[config.mk]
export PLATFORM = asap7
export DESIGN_NAME = instruction_fetch_unit
export DESIGN_NICKNAME = d
export VERILOG_FILES = /design/src/rtl/fetch_pkg.sv /design/src/rtl/fetch_fifo.sv /design/src/rtl/instruction_fetch_unit.sv
export SDC_FILE = /design/constraint.sdc
export NUM_CORES = 1
export LEC_CHECK = 0
export ABC_AREA = 1
export BUFFER_PORTS_ARGS = -buffer_cell BUFx4_ASAP7_75t_R
export CORE_MARGIN = 1.5
export CORE_UTILIZATION = 53
export CORNER = TC
export CTS_BUF_LIST = BUFx4_ASAP7_75t_R
export DETAILED_ROUTE_END_ITERATION = 16
export GPL_ROUTABILITY_DRIVEN = 0
export PLACE_DENSITY = 0.89
export SYNTH_ARGS = -nofsm -noshare
export SYNTH_HDL_FRONTEND = slang
export SYNTH_SLANG_ARGS = --single-unit
[constraint.sdc]
# times in ps, capacitances in fF
create_clock -name clock -period 310 [get_ports clock]
set_clock_uncertainty 20 [all_clocks]
set_input_delay 62 -clock clock [delete_from_list [all_inputs] [get_ports clock]]
set_output_delay 62 -clock clock [all_outputs]
set_load 1 [all_outputs]
[src/rtl/fetch_pkg.sv]
// Shared types and defaults for the instruction fetch unit.
// Holds width defaults, the fetch-entry bundle and a NOP encoding.
package fetch_pkg;

  localparam int unsigned ADDR_W_DEF = 32;
  localparam int unsigned DATA_W_DEF = 32;
  localparam logic [31:0] RESET_PC_DEF = 32'h0;
  localparam logic [31:0] NOP = 32'h0;

  typedef struct packed {
    logic [DATA_W_DEF-1:0] data;
    logic [ADDR_W_DEF-1:0] pc;
  } fetch_entry_t;

endpackage

[src/rtl/fetch_fifo.sv]
// Prefetch FIFO holding {instruction, pc} entries.
// Flush drops all entries; reset also clears storage.
module fetch_fifo
  import fetch_pkg::*;
#(
  parameter int unsigned DEPTH = 2,
  parameter int unsigned W = 64,
  localparam int unsigned PW = (DEPTH > 1) ? $clog2(DEPTH) : 1,
  localparam int unsigned CW = $clog2(DEPTH + 1)
) (
  input  logic          clock,
  input  logic          reset,
  input  logic          flush,
  input  logic          push,
  input  logic          pop,
  input  logic [W-1:0]  wdata,
  output logic [W-1:0]  rdata,
  output logic [CW-1:0] count
);

  logic [W-1:0]  mem [DEPTH];
  logic [PW-1:0] head;
  logic [PW-1:0] tail;

  function automatic logic [PW-1:0] nxt(input logic [PW-1:0] p);
    return (p == PW'(DEPTH - 1)) ? '0 : p + PW'(1);
  endfunction

  assign rdata = mem[head];

  // Pointer, occupancy and storage update; flush empties without
  // touching storage.
  always_ff @(posedge clock) begin
    if (reset) begin
      head  <= '0;
      tail  <= '0;
      count <= '0;
      for (int i = 0; i < DEPTH; i++) mem[i] <= '0;
    end else if (flush) begin
      head  <= '0;
      tail  <= '0;
      count <= '0;
    end else begin
      if (push) begin
        assert (count != CW'(DEPTH));
        mem[tail] <= wdata;
        tail      <= nxt(tail);
      end
      if (pop) head <= nxt(head);
      if (push && !pop) count <= count + CW'(1);
      else if (pop && !push) count <= count - CW'(1);
    end
  end

endmodule

[src/rtl/instruction_fetch_unit.sv]
// Fetch stage: owns the PC, issues 1-cycle-latency memory reads and
// buffers returned instructions for a valid/ready consumer.
module instruction_fetch_unit
  import fetch_pkg::*;
#(
  parameter int unsigned DEPTH = 2,
  parameter int unsigned ADDR_W = ADDR_W_DEF,
  parameter int unsigned DATA_W = DATA_W_DEF,
  parameter logic [ADDR_W-1:0] RESET_PC = ADDR_W'(RESET_PC_DEF)
) (
  input  logic              clock,
  input  logic              reset,
  output logic              imem_req,
  output logic [ADDR_W-1:0] imem_addr,
  input  logic [DATA_W-1:0] imem_rdata,
  output logic              inst_valid,
  input  logic              inst_ready,
  output logic [DATA_W-1:0] inst_data,
  output logic [ADDR_W-1:0] inst_pc,
  input  logic              redirect_valid,
  input  logic [ADDR_W-1:0] redirect_pc
);

  localparam int unsigned CW = $clog2(DEPTH + 1);
  localparam int unsigned UW = CW + 1;

  logic [ADDR_W-1:0] fetch_pc;
  logic [ADDR_W-1:0] inflight_pc;
  logic              inflight;
  logic [CW-1:0]     count;
  logic [UW-1:0]     used;
  logic              pop;
  logic              push;

  assign inst_valid = (count != '0) && !redirect_valid && !reset;
  assign pop        = inst_valid && inst_ready;
  assign push       = inflight && !redirect_valid && !reset;

  // Credits: buffered plus in-flight, less the entry leaving now.
  assign used = {1'b0, count} + UW'(inflight) - UW'(pop);

  assign imem_req  = !reset && !redirect_valid && (used < UW'(DEPTH));
  assign imem_addr = fetch_pc;

  // PC and single outstanding request tracking.
  always_ff @(posedge clock) begin
    if (reset) begin
      fetch_pc    <= RESET_PC;
      inflight    <= 1'b0;
      inflight_pc <= '0;
    end else if (redirect_valid) begin
      fetch_pc <= redirect_pc;
      inflight <= 1'b0;
    end else if (imem_req) begin
      fetch_pc    <= fetch_pc + ADDR_W'(1);
      inflight    <= 1'b1;
      inflight_pc <= fetch_pc;
    end else begin
      inflight <= 1'b0;
    end
  end

  fetch_fifo #(
    .DEPTH (DEPTH),
    .W     (DATA_W + ADDR_W)
  ) u_fifo (
    .clock (clock),
    .reset (reset),
    .flush (redirect_valid),
    .push  (push),
    .pop   (pop),
    .wdata ({imem_rdata, inflight_pc}),
    .rdata ({inst_data, inst_pc}),
    .count (count)
  );

endmodule

==> metrics.md <==
| Metric | Value |
|---|---|
| DIE WIDTH | 19.2 um |
| Power Dens Cells | 7930 nW/um^2 |
| Residual DRC | 0 |
| Seq cells post-synth | 198 |
| WP buf/inv | 1 |
| Switching Share | 28.3% |
| Number of inserted diodes | 0 |
| First-pass GRT wire length | 4.92 mm |
| Non-Filler Instances | 1,475 |
| Worst vdd ir | 4300 uV |
| Largest net degree at the start of global routing | 66 |
| Fmax | 2700 MHz |
| Total grt overflow | 0 |
| Unrepaired setup endpoints after global routing | true |
| Detailed Route WL | 3.20 mm |
| M4 WL | 380 um |
| Mean Syn Cell Area | 0.126 um^2 |
| Clock Sinks | 198 |
| Top_reg_cell synth | DFFHQNx1 |
| Initial DRC count | 156 |
| Hold_ws | 4.70 ps |
| Top post-synthesis cells by count | 198 x DFFHQNx1, 197 x INVx1, 157 x NOR2x1 |
| LEAKAGE | 0.177 uW |
| DIE AREA | 369 um^2 |
| R2R setup slack | -22 ps |
| Cell variety after synth | 29 |
| M3 WL | 1.63 mm |
| Top cell type's share of synthesized area | 41.4% |
| Min-delay worst type | input pin to flip-flop |
| Clk root buf | BUFx4 |
| Comb pwr share | 16.7% |
| Row count | 59 |
| Syn Nets | 1,173 |
| Routed WL per cell | 2.17 um |
| Final setup violation count | 129 |
| Placed insts | 1,361 |
| Vias post-DR | 10,500 |
| Worst Setup Start Kind | flip-flop |
| Max-Cap Viols | 0 |
| DRT Pass-1 Iters | 4 |
| Crit-path max cell delay | 64 ps |
| Hold path startpoint | redirect_pc[21] |
| Top-count cell post-synth | DFFHQNx1 |
| Internal power | 1020 uW |
| Post-DP HPWL | 2.07 mm |
| I/O pins | 166 |
| CTS tree | done |
| Critical path arrival | 289 ps |
| Remaining antenna violation count after routing | 0 |
| Worst reg2reg path depth | 10 |
| Vias in the first global route | 9,763 |
| Worst path required time | 228 ps |
| Area contributors post-synth | DFFHQNx1 41%, AO32x1 11%, NOR2x1 9.9%, INVx1 6.2%, AOI21x1 5.4% |
| Dominant cell type by area after synthesis | DFFHQNx1 |
| Layout cell share with drive strength beyond 1 | 38.8% |
| Worst Hold Path EP | imem_addr[21] |
| Worst path slowest cell | DFFHQNx1 |
| Pins over their slew limit | 0 |
| Port Buffers | 165 |
| Failing checks | setup timing |
| Status | complete, but fails checks |
| Setup CP Type | flip-flop to primary output |
| Clock Tree Buf Depth | 2 |
| CP top delay family | simple AND/OR/NAND/NOR gates |
| WHS Path Cells | 4 |
| Htree depth | 4 |
| Placed Area | 160 um^2 |
| Slew headroom | 49.0% |
| Core outline area | 258 um^2 |
| Flop pwr share | 56.3% |
| Die Y | 19.2 um |
| Final worst setup slack | -60.9 ps |
| Post-route clock period utilization | 120% |
| Worst R2R End | imem_addr[26] |
| Worst-path cell chain | NAND2x1, NAND3x2, XNOR2x2, OAI21x1, NOR2x2, BUFx6f |
| Reg-to-Reg Start | u_fifo.count[1] |
| Overall Power | 1420 uW |
| Clock Pin Slew Worst Setup and Hold Paths | 30 ps |
| Setup crit end kind | primary output |
| Clock Power Share | 27.0% |
| Tightest Pin Transition | 163 ps |
| Global-route total usage across every layer | 10.2% |
| Initial core utilization | 54.0% |
| Final Cell Area | 179 um^2 |
| Post-Syn Instances | 1,105 |
| Nets | 1,413 |
| Switching power | 402 uW |
| Crit path depth | 6 |
| Post-Syn Area | 139 um^2 |
| Sequential fraction of the synthesis area | 41.4% |
| Worst-Skew Late Latency | 78 ps |
| Setup WS pre-CTS | -9.76 ps |
| Crit path max fanout | 4 |
| Final hold vios | 0 |
| CTS Buf Count | 17 |
| Post-layout minimum cycle time | 371 ps |
| Yosys warning count | 1 |
| Fill cells | 1,095 |
| Ys async rst share | 0% |
| Top sig layer | M6 |
| Post-DR vias/cell | 7.13 |
| Area delta synth->final | 28.5% |
| Routed length on M2 | 1.10 mm |
registers in the layout (all words and copies together) (netlist names), named ones only:
register,flops
u_fifo.count,2
inflight_pc,32
u_fifo.head,1
inflight,1
imem_addr,32
u_fifo.mem,128
u_fifo.tail,1
per-layer routing:
metal  vias up  track usage, %
M7           -               0
M6           0               0
M5           2            2.04
M4          90            3.14
M3         702            21.4
M2        5591            22.8
M1        4132               -
per-stage QoR:
stage | setup TNS (ps) | util (%)
after floorplan | -243 | -
after global placement | -37.2 | 62.0
after detailed placement | -129 | 62.0
after CTS | -3406 | 67.7
after global routing | -5297 | 69.4
final | -3850 | 69.4
power by group through the flow:
stage	combinational [uW]	sequential, uW	clock, uW
finish	238	799	383
CTS	220	798	383
detailed placement	206	831	0
floorplan	139	828	0
global route	249	800	406
global placement	203	831	0
worst register-to-register path: cells and delay by family, from the launching register on:
family | cells | stage delay (ps)
buffers and inverters | 3 | 74
and+or+nand+nor | 3 | 72
DFF | 1 | 63
AOI/OAI and AO/OA | 3 | 70
xor gates and xnor gates | 1 | 27
layout by cell type, fill, tap and decap left out, types with 2 or more instances in the layout:
cell type	n
NOR3x1	4
BUFx4f	66
INVx2	34
BUFx6f	28
BUFx2	42
AND3x1	9
OA21x2	2
INVx3	5
BUFx4	118
INVx1	175
NOR2x1	78
BUFx12f	17
AND2x2	31
DFFHQNx1	196
AOI21x1	64
AO32x1	128
INVx5	2
AO21x1	74
OAI21x1	8
XOR2x2	18
AOI211x1	31
NAND2x1	58
NAND2x2	22
XNOR2x2	2
NAND3x1	2
NOR2x2	86
BUFx3	44
INVx4	2
logic make-up (layout without fill, tap and decap cells):
group	count (synthesis)	after routing	synth area share [%]
flops	198	198	41.4
simple gates	293	294	19.2
compound gates	308	308	25.5
buf+inv	285	536	11.4
xor+xnor	21	21	2.43
repair_timing:
item	in CTS	in global routing
setup endpoints to repair	71	146
cloned	16	5
endpoints found under the hold margin	65	9
resized for setup	175	70
setup buffers	12	9
pin swaps	21	16
hold buffers	33	9
how the worst max path moves through the flow:
stage / to / start
4_1_cts: imem_req / u_fifo.count[1]
2_1_floorplan: imem_req / redirect_valid
3_5_place_dp: inflight_pc[0] / reset
3_3_place_gp: inflight_pc[0] / reset
6_report: imem_req / u_fifo.count[1]
5_1_grt: imem_req / u_fifo.count[1]
layout make-up:
type | instances | area (um^2) | share of cell area (%)
clock buffers | 18 | 1.84 | 1.03
clock inverters | 13 | 1.04 | 0.578
inverters | 206 | 9.46 | 5.29
multi-input cells | 623 | 71.6 | 40.0
flip-flops and latches | 198 | 57.8 | 32.3
well taps | 118 | 3.44 | 1.92
repair buffers | 299 | 33.9 | 18.9
(Power assumes the default switching activity.)
